`config.mk`:
```
export PLATFORM = asap7
export DESIGN_NAME = protobuf_write_arbiter
export DESIGN_NICKNAME = d
export VERILOG_FILES = /design/src/rtl/protobuf_write_arbiter.sv
export SDC_FILE = /design/constraint.sdc
export NUM_CORES = 1
export LEC_CHECK = 0
export BUFFER_PORTS_ARGS = -buffer_cell BUFx4_ASAP7_75t_R
export CORE_UTILIZATION = 47
export CORNER = BC
export CTS_CLUSTER_SIZE = 30
export DETAILED_ROUTE_END_ITERATION = 7
export GPL_ROUTABILITY_DRIVEN = 0
export PLACE_DENSITY = 0.87
export REMOVE_ABC_BUFFERS = 1
export SYNTH_ARGS = -nofsm -noshare
export SYNTH_HDL_FRONTEND = slang
export SYNTH_SLANG_ARGS = --single-unit
```
`constraint.sdc`:
```
# times in ps, capacitances in fF
create_clock -name clock_clk -period 255 [get_ports clock_clk]
set_input_delay 63.75 -clock clock_clk [delete_from_list [all_inputs] [get_ports clock_clk]]
set_output_delay 63.75 -clock clock_clk [all_outputs]
set_load 0.5 [all_outputs]
```
`src/rtl/protobuf_write_arbiter.sv`:
```
// rtl/protobuf_write_arbiter.sv - round-robin arbiter sharing one AXI4 write port between N field producers
// Each accepted beat becomes one single-beat AXI write; ownership is held from first beat to last.
module protobuf_write_arbiter #(
  parameter int         N       = 2,
  parameter logic [3:0] ID_BASE = 4'h0
) (
  input  logic            clock_clk,
  input  logic            reset_reset,
  input  logic [N-1:0]    req_valid,
  output logic [N-1:0]    req_ready,
  input  logic [32*N-1:0] req_data,
  input  logic [4*N-1:0]  req_strb,
  input  logic [7*N-1:0]  req_enc,
  input  logic [N-1:0]    req_last,
  output logic [N-1:0]    grant,
  output logic            busy,
  output logic            id_err,
  output logic [3:0]      axm_awid,
  output logic [15:0]     axm_awaddr,
  output logic [7:0]      axm_awlen,
  output logic [2:0]      axm_awsize,
  output logic [1:0]      axm_awburst,
  output logic            axm_awvalid,
  input  logic            axm_awready,
  output logic [31:0]     axm_wdata,
  output logic [3:0]      axm_wstrb,
  output logic            axm_wvalid,
  input  logic            axm_wready,
  input  logic [3:0]      axm_bid,
  input  logic            axm_bvalid,
  output logic            axm_bready
);

  localparam int IW = (N > 1) ? $clog2(N) : 1;

  typedef enum logic [1:0] {IDLE, ISSUE, RESP, HOLD} state_t;

  state_t        state, state_n;
  logic [IW-1:0] rr_ptr, owner, win, sel, cand;
  logic [N-1:0]  sel_oh;
  logic          found, accept, last_q, aw_pend, w_pend;

  logic [31:0] data_a [N];
  logic [3:0]  strb_a [N];
  logic [6:0]  enc_a  [N];

  for (genvar i = 0; i < N; i++) begin : g_unpack
    assign data_a[i] = req_data[32*i +: 32];
    assign strb_a[i] = req_strb[4*i +: 4];
    assign enc_a[i]  = req_enc[7*i +: 7];
  end

  // First valid requester at or above rr_ptr, wrapping around.
  always_comb begin
    found = 1'b0;
    win   = '0;
    cand  = '0;
    for (int k = 0; k < N; k++) begin
      cand = IW'((int'(rr_ptr) + k) % N);
      if (!found && req_valid[cand]) begin
        found = 1'b1;
        win   = cand;
      end
    end
  end

  always_ff @(posedge clock_clk) begin
    if (reset_reset) state <= IDLE;
    else             state <= state_n;
  end

  always_comb begin
    state_n   = state;
    accept    = 1'b0;
    sel       = owner;
    req_ready = '0;
    sel_oh    = '0;
    case (state)
      IDLE:  if (found) begin
               sel     = win;
               accept  = 1'b1;
               state_n = ISSUE;
             end
      ISSUE: if ((!aw_pend || axm_awready) && (!w_pend || axm_wready)) state_n = RESP;
      RESP:  if (axm_bvalid) state_n = last_q ? IDLE : HOLD;
      HOLD:  if (req_valid[owner]) begin
               accept  = 1'b1;
               state_n = ISSUE;
             end
      default: state_n = IDLE;
    endcase
    sel_oh[sel] = 1'b1;
    if (accept) req_ready[sel] = 1'b1;
  end

  always_ff @(posedge clock_clk) begin
    if (reset_reset) begin
      rr_ptr     <= '0;
      owner      <= '0;
      last_q     <= 1'b0;
      aw_pend    <= 1'b0;
      w_pend     <= 1'b0;
      grant      <= '0;
      id_err     <= 1'b0;
      axm_awaddr <= '0;
      axm_wdata  <= '0;
      axm_wstrb  <= '0;
      axm_awid   <= '0;
    end else begin
      if (accept) begin
        owner      <= sel;
        last_q     <= req_last[sel];
        axm_awaddr <= {8'h00, enc_a[sel], req_last[sel]};
        axm_wdata  <= data_a[sel];
        axm_wstrb  <= strb_a[sel];
        axm_awid   <= ID_BASE + 4'(sel);
        aw_pend    <= 1'b1;
        w_pend     <= 1'b1;
        grant      <= sel_oh;
      end
      // AW and W retire independently; either may lead.
      if (state == ISSUE) begin
        if (axm_awready) aw_pend <= 1'b0;
        if (axm_wready)  w_pend  <= 1'b0;
      end
      if (state == RESP && axm_bvalid) begin
        if (axm_bid != axm_awid) id_err <= 1'b1;
        if (last_q) begin
          grant  <= '0;
          rr_ptr <= (owner == IW'(N - 1)) ? '0 : owner + IW'(1);
        end
      end
    end
  end

  assign axm_awlen   = 8'h00;
  assign axm_awsize  = 3'b010;
  assign axm_awburst = 2'b00;
  assign axm_awvalid = aw_pend;
  assign axm_wvalid  = w_pend;
  assign axm_bready  = (state == RESP);
  assign busy        = (state != IDLE);

endmodule

```
# Yosys cells after proc, flatten, opt, wreduce, memory -nomap -nowiden
# Cells that the tools add are included.
# Widths: inputs -> output; s select.
dict set report op_classes {
  add_sub_neg 2
  n_lt_le_gt_ge 6
  n_eq_ne 8
  mux 45
  n_bitwise 1
  reduce_logical 14
}
# cell n
set ops {}
lappend ops {{$mux 32} 3}
lappend ops {{$mux 1} 24}
lappend ops {{$mux 7} 3}
lappend ops {{$mux 2} 9}
lappend ops {{$mux 4} 3}
lappend ops {{$lt 1x2->1 const B} 4}
lappend ops {{$ne 2x2->1 const B} 4}
lappend ops {{$pmux 2 s4} 1}
lappend ops {{$eq 2x2->1 const B} 2}
lappend ops {{$logic_and 1x1->1} 4}
lappend ops {{$ne 4x1->1} 1}
lappend ops {{$reduce_and 2->1} 2}
lappend ops {{$reduce_and 4->1} 1}
lappend ops {{$logic_not 1->1} 3}
lappend ops {{$add 1x1->1 const B} 2}
lappend ops {{$eq 2x1->1 const B} 1}
lappend ops {{$ge 2x2->1 const B} 1}
lappend ops {{$logic_not 2->1} 1}
lappend ops {{$logic_or 1x1->1} 2}
lappend ops {{$not 1->2} 1}
lappend ops {{$pmux 1 s2} 1}
lappend ops {{$reduce_bool 2->1} 1}
lappend ops {{$demux 1 s1} 1}
lappend ops {{$ge 1x1->1 const B} 1}
dict set report totals {
  reg_bits 54
  inputBits 99
  output_inout_bits 78
  wordCells 87
}

# Logic depth before layout (Yosys ltp)
# Gate-level depths: netlist of run 1.
dict set report logic_depth {
  depth_word 15
  ltp_mapped 8
  depth_no_buf 6
}

# Least setup slack after synthesis of run 1
# Ideal clock, no wire load.
dict set report synth_timing {
  path_kind {input-to-output}
  start {in req_valid[0]}
  end {out req_ready[0]}
  arrival_ps 172.3
  t_required_ps 191.2
  slack_ps 19.0
  path_stages 6
  n_path_buf 2
  path_cell_list {AND2x2 -> AO21x1 -> AO22x1 -> BUFx3 -> BUFx3 -> AND2x2}
}
dict set report synth_between {
  elab_chain_cells 13
  elab_cells_between_ends 23
  classes_between {order compare: 2; mux: 18; reduce/logical: 3}
}
# item line
set synth_rtl {}
lappend synth_rtl {{from (decl)} 9} ;# input logic [N-1:0] req_valid,
lappend synth_rtl {{$mux 1 (implied by the code) (2 in a row)} 60} ;# if (!found && req_valid[cand]) begin
lappend synth_rtl {{$mux 1} 60}
lappend synth_rtl {{$logic_not 1->1} 60}
lappend synth_rtl {{$logic_and 1x1->1} 60}
lappend synth_rtl {{$mux 1} 60}
lappend synth_rtl {{$mux 1} 79} ;# IDLE: if (found) begin
lappend synth_rtl {{$mux 1} 78} ;# case (state)
lappend synth_rtl {{$lt 1x2->1 (implied by the code) or $ge 1x1->1 (tied branches)} 93} ;# if (accept) req_ready[sel] = 1'b1;
lappend synth_rtl {{$logic_and 1x1->1 (implied by the code)} 93}
lappend synth_rtl {{$mux 1 (implied by the code)} 93}
lappend synth_rtl {{$demux 1 s1} 93}
lappend synth_rtl {{$mux 2 (*)} 93}
lappend synth_rtl {{to (decl)} 10} ;# output logic [N-1:0] req_ready,
# Every way passes the cells marked *; elsewhere a longest branch is shown, timed or not. The select of a mux whose other input is x is not followed.

# Final worst setup path of run 1
dict set report layout_timing {
  start {reg state[1]}
  end {out req_ready[0]}
}
dict set report layout_between {
  elab_chain_cells 7
  elab_cells_between_ends 10
  classes_between {order compare: 2; eq/ne: 1; mux: 5; reduce/logical: 2}
}
# item line
set layout_rtl {}
lappend layout_rtl {{from (decl)} 38} ;# state_t state, state_n;
lappend layout_rtl {{from (signal assigned)} 69} ;# else state <= state_n;
lappend layout_rtl {{$logic_not 2->1} 78}
lappend layout_rtl {{$mux 1} 78}
lappend layout_rtl {{$lt 1x2->1 (implied by the code) or $ge 1x1->1 (tied branches)} 93}
lappend layout_rtl {{$logic_and 1x1->1 (implied by the code)} 93}
lappend layout_rtl {{$mux 1 (implied by the code)} 93}
lappend layout_rtl {{$demux 1 s1} 93}
lappend layout_rtl {{$mux 2 (*)} 93}
# Every way passes the cells marked *; elsewhere a longest branch is shown, timed or not.

==> metrics.md, run 1 <==
| Metric | Value |
|---|---|
| CP Depth | `5` |
| Buf/Inv on CP | `1` |
| Clock transition at path regs | `34 ps` |
| Clock tree buffer depth | `2` |
| Die Ht | `11.6 µm` |
| Mapped cell area | `43.1 µm²` |
| CTS tree | `done` |
| Yosys cell types | `26` |
| Critical Path RT | `191 ps` |
| Ant diodes | `0` |
| Total CTS buffers | `5` |
| Root Buffer | `BUFx2` |
| Drt initial violations | `57` |
| Vias in the first global route | `3,748` |
| RSZ-0062 raised after global routing | `yes` |
| Top delay family on crit path | `flip-flops` |
| H-tree levels | `2` |
| Status | `completed` |
| Starting Density | `0.480` |
| Post-Syn Instances | `379` |
| Inst Count DP | `581` |
| Slowest cell on crit path | `DFFHQNx2` |
| Post-detail-place hpwl | `789 µm` |
| GRT Residual Overflow | `0` |
| Sequential element share of the synthesized area | `0.359` |
| Global Route Usage Sum | `0.0917` |
| Global-route wire length before repair | `1630 µm` |
| Via density | `6.15` |
| Finished Layout Cells | `593` |
| Max cap viols | `0` |
| Clock Latency Late Sink | `41 ps` |
| Startpoint types | `register` |
| Area grow syn2layout | `38.1%` |
| Routed len/inst | `1.72 µm` |
| Max-slew headroom | `0.634` |
| Largest net degree at the start of global routing | `46` |
| DIE WIDTH | `11.6 µm` |
| DR DRC count | `0` |
| Hold depth | `2` |
| Crit path max fanout | `5` |
| DRT Wirelength | `1020 µm` |
| Layout Skew | `4.40 ps` |
| Critical path's largest stage delay | `50 ps` |
| Arrival time worst endpoint | `189 ps` |
| Worst slew pin tran | `117 ps` |
| CTS sink count | `53` |
| Pleak | `38.3 nW` |
| Fmax | `3960 MHz` |
| Routed vias | `3,645` |
| NumNets Final | `623` |
| Port Buffers | `152` |
| Row cnt | `35` |
| Setup Viol. Count Final | `0` |
| Pre-CTS setup slack | `12.1 ps` |
| Minimum clock period | `253 ps` |
| Crit path kind | `register to output port` |
| Final Hold Viols | `0` |
| Routed Antenna Nets | `0` |
| PD cells | `21,800 mW/mm²` |
| CP endpoint kind | `output port` |
| Synth Flop Type | `DFFHQNx1` |
| Num ports | `177` |
| Synth warnings | `1` |
| Mean post-synth cell area | `0.114 µm²` |
| Area after DPL | `58.2 µm²` |
| R2R depth | `6` |
| Worst hold path type | `input pin to register` |
| Setup TNS | `0 ps` |
| Peak supply drop | `7.16 mV` |
| Yosys reg bits | `53` |
| Design area | `59.5 µm²` |
| Async S/R FF share, synth | `0` |
| Crit-path cells | `AND2x4, OA211x2, AO21x1, AND2x2, BUFx6f` |
| Final worst slack | `2.34 ps` |
| Final Max Slew Viols | `0` |
| Die area | `134 µm²` |
| Core ar. | `89.8 µm²` |
| Share of layout cells above drive strength 1 | `0.627` |
| Final period util | `0.991` |
| TritonRoute pass-1 iters | `4` |
[path summary, 6_finish.rpt]
path                            slack [ps]                  start                         end
worst max register to register          34  state[1]$_SDFFE_PP0P_  axm_wdata[13]$_SDFFE_PP0P_
worst min-delay path                    30            reset_reset       state[1]$_SDFFE_PP0P_
worst min register to register          48    id_err$_SDFFE_PP0P_         id_err$_SDFFE_PP0P_
worst max-delay path                     2  state[1]$_SDFFE_PP0P_                req_ready[0]
[state kept, by name, summed over array words and instances (netlist names)]
register	cells
axm_awvalid	1
owner	1
state	2
grant	2
rr_ptr	1
axm_wstrb	4
axm_wdata	32
axm_awaddr	8
axm_wvalid	1
id_err	1
[layout make-up]
type	instances	area, µm²
fill	519	30.3
timing repair buffer	167	17.1
tie	24	1.05
sequential	53	15.5
inverter	58	2.57
multi-input combinational	215	20.7
tap	70	2.04
clock buffer	6	0.598
[cell usage after synthesis (2+ instances only)]
cell type | count | share of area
AND2x2 | 51 | 0.10
AO21x1 | 48 | 0.097
AO221x1 | 2 | 0.0068
AOI21x1 | 2 | 0.0054
BUFx2 | 37 | 0.063
BUFx3 | 8 | 0.016
BUFx6f | 6 | 0.020
DFFHQNx1 | 53 | 0.36
INVx1 | 56 | 0.057
INVx2 | 2 | 0.0027
NAND2x1 | 3 | 0.0061
NOR2x1 | 2 | 0.0041
OA211x2 | 3 | 0.0081
OA21x2 | 92 | 0.22
OR2x2 | 2 | 0.0041
OR3x1 | 2 | 0.0041
[per-stage QoR]
stage | hold WS [ps] | utilization | total power, mW
2_1_floorplan | 45.6 | - | 0.916
4_1_cts | 29.6 | 0.660 | 1.30
3_5_place_dp | 46.7 | 0.648 | 1.15
6_report | 30.2 | 0.663 | 1.30
5_1_grt | 27.6 | 0.663 | 1.34
3_3_place_gp | 46.6 | 0.648 | 1.14
[per-layer routing]
layer	up-vias	part of all wire	track usage	wire (µm)
M7	-	0	0	0
M6	0	0	0	0
M5	0	0.088	0.0437	90
M4	100	0.14	0.0577	140
M3	271	0.45	0.177	456
M2	1819	0.33	0.174	331
M1	1455	-	-	-
[timing repair]
item,CTS,global route
pin swaps,0,6
setup buffers,4,2
gates resized for setup,3,3
endpoints found under the setup margin,2,2
hold buffers,0,0
[worst register-to-register path, delay by kind of cell (launching register included)]
kind                   cells  stage delay [ps]
buffers and inverters      1               28
AOI/OAI and AO/OA          4              124
DFF                        1               50
and+or+nand+nor            1               20
[cells in the final DEF (no fill, tap or decap), types with 2 or more instances in the layout]
| master | count |
|---|---|
| BUFx4 | 150 |
| OA21x2 | 92 |
| INVx1 | 56 |
| AND2x2 | 51 |
| DFFHQNx1 | 51 |
| AO21x1 | 48 |
| TIELOx1 | 23 |
| BUFx3 | 12 |
| BUFx2 | 5 |
| BUFx6f | 4 |
| NAND2x1 | 3 |
| OA211x2 | 3 |
| INVx2 | 2 |
| OR2x2 | 2 |
| NOR2x1 | 2 |
| AOI21x1 | 2 |
| OR3x1 | 2 |
| AO221x1 | 2 |
| DFFHQNx2 | 2 |
[power by group]
part | internal, mW | switching [mW] | leakage (nW)
clock | 0.0536 | 0.0944 | 0.446
sequential | 0.439 | 0.0247 | 8.60
combinational | 0.421 | 0.266 | 29.3
[cells by family (layout without fill, tap and decap cells)]
kind of cell | Yosys count | count (layout) | share of synthesized area
other | 2 | 24 | 0.00203
AND/OR/NAND/NOR | 64 | 64 | 0.132
buffers and inverters | 109 | 231 | 0.159
flip-flops | 53 | 53 | 0.359
XOR/XNOR | 1 | 1 | 0.00372
AO/OA/AOI/OAI | 150 | 150 | 0.345
Power figures use the tool's default switching activity.
==> run 2: changes to the inputs <==
--- a/config.mk
+++ b/config.mk
@@ -6,6 +6,7 @@
 export NUM_CORES = 1
 export LEC_CHECK = 0
 export BUFFER_PORTS_ARGS = -buffer_cell BUFx4_ASAP7_75t_R
+export CORE_ASPECT_RATIO = 0.7
 export CORE_UTILIZATION = 47
 export CORNER = BC
 export CTS_CLUSTER_SIZE = 30
@@ -13,6 +14,7 @@
 export GPL_ROUTABILITY_DRIVEN = 0
 export PLACE_DENSITY = 0.87
 export REMOVE_ABC_BUFFERS = 1
+export SKIP_LAST_GASP = 1
 export SYNTH_ARGS = -nofsm -noshare
 export SYNTH_HDL_FRONTEND = slang
 export SYNTH_SLANG_ARGS = --single-unit
==> run 2 against run 1 <==
- register-to-register slack improved by 9.9 ps
- clock power increased by 37%
- flip-flop and latch count unchanged
- power increased by 5.3%
- cell area increased by 0.76%
- sequential share of layout area decreased by 0.20 points
- via count increased by 2.6%
- critical path depth unchanged
- critical endpoint unchanged
- highest routed layer unchanged
==> metrics.md, run 2 (synthesis gave the netlist of run 1 again) <==
| Metric | Value |
|---|---|
| Status | `completed` |
| M2 GRT Util | `0.220` |
| M4 global-route usage | `0.0828` |
| Worst hold path type | `input pin to register` |
| Max FFs per register | `32` |
| M3 track demand over resource | `0.161` |
| TritonRoute pass-1 iters | `4` |
| Max cap viols | `0` |
| GRT Residual Overflow | `0` |
| Area grow syn2layout | `39.2%` |
| Core ar. | `89.2 µm²` |
| Fmax | `3950 MHz` |
| Port Buffers | `152` |
| Hold Worst Slack | `32.2 ps` |
| Num ports | `177` |
| Crit-path cells | `AND2x4, OA211x2, AO21x1, AND2x2, BUFx6f` |
| WL M2 | `398 µm` |
| Die Ht | `10.0 µm` |
| Root Buffer | `BUFx4` |
| Starting Density | `0.483` |
| Crit path kind | `register to output port` |
| Post-CTS Hold Fix Bufs | `0` |
| Most frequent cells in the layout | `155 x BUFx4, 92 x OA21x2, 56 x INVx1` |
| Regs by FF count | `axm_wdata (32), axm_awaddr (8), axm_wstrb (4)` |
| Share of layout cells above drive strength 1 | `0.631` |
| Final period util | `0.992` |
| Via density | `6.37` |
| Minimum clock period | `253 ps` |
| Worst slew pin tran | `92.6 ps` |
| Global Route Usage Sum | `0.100` |
| Final Hold Viols | `0` |
| Max-slew headroom | `0.710` |
| Drt initial violations | `60` |
| Final Max Slew Viols | `0` |
| Clock tree buffer depth | `2` |
| Area after DPL | `57.9 µm²` |
| RSZ-0062 raised after global routing | `yes` |
| Largest Register | `axm_wdata` |
| Routed Antenna Nets | `0` |
| Die area | `135 µm²` |
| Largest net degree at the start of global routing | `46` |
| Ant diodes | `0` |
| DR DRC count | `0` |
| Routed vias | `3,740` |
| Setup Viol. Count Final | `0` |
| H-tree levels | `2` |
| Arrival time worst endpoint | `189 ps` |
| Post-detail-place hpwl | `829 µm` |
| Commonest non-fill, non-tap cell in the layout | `BUFx4` |
| Critical Path RT | `191 ps` |
| DRT Wirelength | `1110 µm` |
| Hold depth | `2` |
| Clock transition at path regs | `20 ps` |
| Reg2reg start | `state[1]$_SDFFE_PP0P_` |
| PD cells | `22,800 mW/mm²` |
| R2R Path End | `axm_wdata[13]$_SDFFE_PP0P_` |
| Routed len/inst | `1.89 µm` |
| Global-route wire length before repair | `1710 µm` |
| Slowest cell on crit path | `DFFHQNx2` |
| Hold Path End | `state[1]$_SDFFE_PP0P_` |
| Startpoint types | `register` |
| Clock Latency Late Sink | `44 ps` |
| Critical path's largest stage delay | `46 ps` |
| R2R depth | `6` |
| Row cnt | `29` |
| Hold Path Origin | `reset_reset` |
| Vias in the first global route | `3,646` |
| DIE WIDTH | `13.4 µm` |
| Crit path max fanout | `5` |
| Peak supply drop | `4.89 mV` |
| Design area | `60.0 µm²` |
| Pleak | `39.2 nW` |
| Total CTS buffers | `5` |
| Worst reg2reg setup slack | `44 ps` |
| Layout Skew | `2.90 ps` |
| Setup TNS | `0 ps` |
| CTS tree | `done` |
| Grt peak-use layer | `M2` |
| CP endpoint kind | `output port` |
| CTS sink count | `53` |
| M3 Wirelength | `429 µm` |
| NumNets Final | `627` |
| M4 WL post-DR | `218 µm` |
run 2: worst max path at each step:
stage                                startpoint      endpoint  cells past startpoint
after global routing      state[1]$_SDFFE_PP0P_  req_ready[0]                      5
after floorplan                    req_valid[0]  req_ready[1]                      5
after detailed placement           req_valid[0]  req_ready[1]                      7
after global placement             req_valid[0]  req_ready[1]                      7
after CTS                 state[1]$_SDFFE_PP0P_  req_ready[0]                      5
final                     state[1]$_SDFFE_PP0P_  req_ready[0]                      5
run 2: per-stage QoR:
stage	util	total power [mW]	setup slack (ps)	instances
after floorplan	-	0.916	-41.1	350
after global placement	0.649	1.14	12.1	569
after detailed placement	0.649	1.15	11.6	569
after CTS	0.668	1.36	0.457	583
after global routing	0.672	1.41	-2.82	587
final	0.672	1.37	2.10	587
run 2: worst max-delay path: cells and delay by family, from the launching register on:
family,cells,cell delay (ps)
compound gates,2,50
buf+inv,1,12
flops,1,46
simple gates,2,37
run 2: layout make-up:
class / instances / area, µm²
tie: 24 / 1.05
tap: 58 / 1.69
multi-input combinational: 215 / 20.7
sequential: 53 / 15.5
timing repair buffer: 171 / 17.4
inverter: 58 / 2.57
fill: 463 / 29.2
clock buffer: 8 / 1.05
run 2: routing by layer:
layer	up-vias	share of wire
M4	91	0.20
M6	0	0
M7	-	0
M5	0	0.058
M1	1465	-
M2	1847	0.36
M3	337	0.39
run 2: where the power goes:
group	internal [mW]	switching (mW)	total [mW]
clock network	0.105	0.0983	0.203
registers	0.438	0.0257	0.464
logic	0.426	0.274	0.700
run 2: what timing repair did:
| action | CTS | global route |
|---|---|---|
| setup endpoints to repair | 2 | 2 |
| endpoints found under the hold margin | 0 | 0 |
| resized for setup | 4 | 2 |
| pin swaps | 3 | 3 |
| setup buffers | 6 | 4 |
==> run 3: changes to the inputs <==
--- a/config.mk
+++ b/config.mk
@@ -5,14 +5,15 @@
 export SDC_FILE = /design/constraint.sdc
 export NUM_CORES = 1
 export LEC_CHECK = 0
+export ABC_AREA = 1
 export BUFFER_PORTS_ARGS = -buffer_cell BUFx4_ASAP7_75t_R
 export CORE_ASPECT_RATIO = 0.7
-export CORE_UTILIZATION = 47
+export CORE_UTILIZATION = 50
 export CORNER = BC
 export CTS_CLUSTER_SIZE = 30
 export DETAILED_ROUTE_END_ITERATION = 7
 export GPL_ROUTABILITY_DRIVEN = 0
-export PLACE_DENSITY = 0.87
+export PLACE_DENSITY = 0.88
 export REMOVE_ABC_BUFFERS = 1
 export SKIP_LAST_GASP = 1
 export SYNTH_ARGS = -nofsm -noshare
==> run 3 against run 2 <==
- the run now ends with setup timing unresolved
- setup slack worse by 6.2 ps
- wire length is 14% higher
- first-iteration DRC count is 1.7% higher
- power is 9.1% higher
- die area is 11% higher
- sequential share of layout area is 3.9 points lower
- critical path type unchanged
==> metrics.md, run 3 <==
| Metric | Value |
|---|---|
| R2R depth | `9` |
| Startpoint types | `register` |
| Top-area cell type share of the netlist area | `0.296` |
| Routed vias | `4,111` |
| Vias in the first global route | `4,114` |
| GRT Residual Overflow | `0` |
| Hold Worst Slack | `34.2 ps` |
| Worst hold path type | `input pin to register` |
| DRT Wirelength | `1270 µm` |
| Total CTS buffers | `5` |
| Minimum clock period | `259 ps` |
| Most numerous cell in the Yosys netlist | `AOI21x1` |
| Max-slew headroom | `0.671` |
| Hold Path End | `axm_awvalid$_SDFF_PP0_` |
| Global Route Usage Sum | `0.104` |
| Final period util | `1.02` |
| Hold depth | `2` |
| Design area | `70.4 µm²` |
| Yosys reg bits | `53` |
| Via density | `6.47` |
| Row cnt | `31` |
| Peak supply drop | `6.31 mV` |
| Routed Antenna Nets | `0` |
| CP endpoint kind | `output port` |
| DIE WIDTH | `14.2 µm` |
| PD cells | `21,200 mW/mm²` |
| Routed len/inst | `2.00 µm` |
| NumNets Final | `671` |
| CTS tree | `done` |
| Slowest cell on crit path | `DFFHQNx1` |
| Sequential element share of the synthesized area | `0.296` |
| Final worst slack | `-4.12 ps` |
| CTS sink count | `53` |
| Area leader, netlist | `DFFHQNx1` |
| Post-Syn Instances | `418` |
| Worst slew pin tran | `105 ps` |
| Root Buffer | `BUFx4` |
| Critical path's largest stage delay | `44 ps` |
| Top delay family on crit path | `buffers and inverters` |
| TritonRoute pass-1 iters | `4` |
| Adder-Cell Fraction of Synth Area | `0` |
| Xor/xnor share of the synthesized area | `0.00307` |
| CP dominant cell by count | `NAND2x2` |
| Die Ht | `10.6 µm` |
| Worst reg2reg setup slack | `33 ps` |
| Largest Register | `axm_wdata` |
| Grt peak-use layer | `M2` |
| Final Max Slew Viols | `0` |
| Starting Density | `0.514` |
| Util after Layout | `0.693` |
| Clock tree buffer depth | `2` |
| Die area | `150 µm²` |
| Mapped cell area | `52.2 µm²` |
| M3 track demand over resource | `0.195` |
| Port Buffers | `152` |
| Status | `finished, violations left` |
| Fmax | `3860 MHz` |
| Most frequent cells in the layout | `156 x BUFx4, 96 x AOI21x1, 72 x INVx1` |
| Critical Path RT | `191 ps` |
| Post-detail-place hpwl | `978 µm` |
| Clock transition at path regs | `22 ps` |
| Largest family of logic cells by synthesized area | `simple AND/OR/NAND/NOR gates` |
| Largest net degree at the start of global routing | `45` |
| Synth warnings | `1` |
| Area grow syn2layout | `34.9%` |
| Yosys cell types | `24` |
| M2 GRT Util | `0.219` |
| Most common library cells after synthesis | `96 x AOI21x1, 75 x INVx1, 53 x DFFHQNx1` |
| Async S/R FF share, synth | `0` |
| H-tree levels | `2` |
| Pleak | `41.4 nW` |
| CP Depth | `8` |
| Max cap viols | `0` |
| RSZ-0062 raised after global routing | `yes` |
| Core ar. | `102 µm²` |
| Drt initial violations | `61` |
| Num ports | `177` |
| Clock Latency Late Sink | `44 ps` |
| Largest cells by area after synthesis | `DFFHQNx1 30%, AOI21x1 21%, NAND3x1 11%` |
| DR DRC count | `0` |
| Crit path max fanout | `4` |
| Ant diodes | `0` |
| M4 global-route usage | `0.0621` |
| Share of layout cells above drive strength 1 | `0.366` |
| Hold Path Origin | `axm_awready` |
| Mean post-synth cell area | `0.125 µm²` |
| Setup TNS | `-7.43 ps` |
| Max FFs per register | `32` |
| Fill cells | `520` |
| Setup Viol. Count Final | `2` |
| Failing checks | `setup timing` |
| Reg2reg start | `state[1]$_SDFFE_PP0P_` |
| R2R Path End | `axm_wdata[25]$_SDFFE_PP0P_` |
| Global-route wire length before repair | `1980 µm` |
| Simple-gate share of the synthesized area | `0.301` |
| Post-CTS Hold Fix Bufs | `0` |
| Crit path kind | `register to output port` |
| Final Hold Viols | `0` |
| Arrival time worst endpoint | `195 ps` |
| Compound-Gate Fraction of Synth Area | `0.257` |
| Regs by FF count | `axm_wdata (32), axm_awaddr (8), axm_wstrb (4)` |
| Buf/Inv on CP | `4` |
| Synth Flop Type | `DFFHQNx1` |
| Commonest non-fill, non-tap cell in the layout | `BUFx4` |
| Layout Skew | `2.89 ps` |
| Crit-path cells | `BUFx3, NAND2x2, NOR2x2, AOI21x1, INVx3, NAND2x2, INVx2, BUFx6f` |
| Area after DPL | `68.3 µm²` |
run 3: cell types whose count changed after synthesis, moves of 12 or more:
cell / before / now
BUFx2: 37 / 49
AOI21x1: 2 / 96
NOR2x1: 2 / 15
AND2x2: 51 / 3
NAND3x1: 0 / 36
AO21x1: 48 / 1
INVx1: 56 / 75
NOR3x1: 0 / 36
NAND2x1: 3 / 18
OA21x2: 92 / 4
run 3: worst max-delay path by stage:
stage	start	to	slack, ps
floorplan	req_valid[0]	req_ready[0]	-240
CTS	state[0]$_SDFFE_PP0P_	req_ready[1]	-0.6
global route	state[1]$_SDFFE_PP0P_	req_ready[1]	-10
detailed placement	req_valid[0]	req_ready[1]	11
global placement	req_valid[0]	req_ready[1]	12
finish	state[1]$_SDFFE_PP0P_	req_ready[1]	-4
run 3: kinds of logic after synthesis:
kind of cell    Yosys count
compound gates          114
xor+xnor                  1
buf+inv                 131
flops                    53
other cells               2
simple gates            117
run 3: stage by stage:
| step | power, mW | std cells | worst slack [ps] |
|---|---|---|---|
| after detailed placement | 1.30 | 615 | 10.5 |
| after global placement | 1.29 | 615 | 11.5 |
| after floorplan | 1.03 | 387 | -240 |
| after global routing | 1.54 | 635 | -9.98 |
| final | 1.49 | 635 | -4.12 |
| after CTS | 1.48 | 631 | -0.599 |
run 3: where the power goes:
part / switching [mW] / internal (mW) / total (mW)
Clock: 0.104 / 0.0641 / 0.168
Combinational: 0.456 / 0.375 / 0.831
Sequential: 0.0556 / 0.438 / 0.493
run 3: routing by layer:
| metal | part of all wire | wire length (µm) | vias to the layer above |
|---|---|---|---|
| M7 | 0 | 0 | - |
| M6 | 0 | 0 | 0 |
| M5 | 0.061 | 78 | 0 |
| M4 | 0.18 | 223 | 93 |
| M3 | 0.43 | 545 | 319 |
| M2 | 0.33 | 424 | 2099 |
| M1 | - | - | 1600 |
run 3: layout make-up:
type | count | area, µm² | share of cell area
Multi-Input combinational cell | 232 | 29.6 | 0.420
Clock buffer | 7 | 0.700 | 0.00994
Tie cell | 24 | 1.05 | 0.0149
Sequential cell | 53 | 15.5 | 0.220
Tap cell | 62 | 1.81 | 0.0257
Inverter | 78 | 3.51 | 0.0499
Timing Repair Buffer | 178 | 18.2 | 0.259
Clock inverter | 1 | 0.0729 | 0.00103
run 3: repair_timing:
action,CTS,global route
pin swaps,5,1
setup buffers,8,4
setup endpoints to repair,2,2
hold endpoints to repair,0,0
gates resized for setup,9,1
gates cloned,0,0
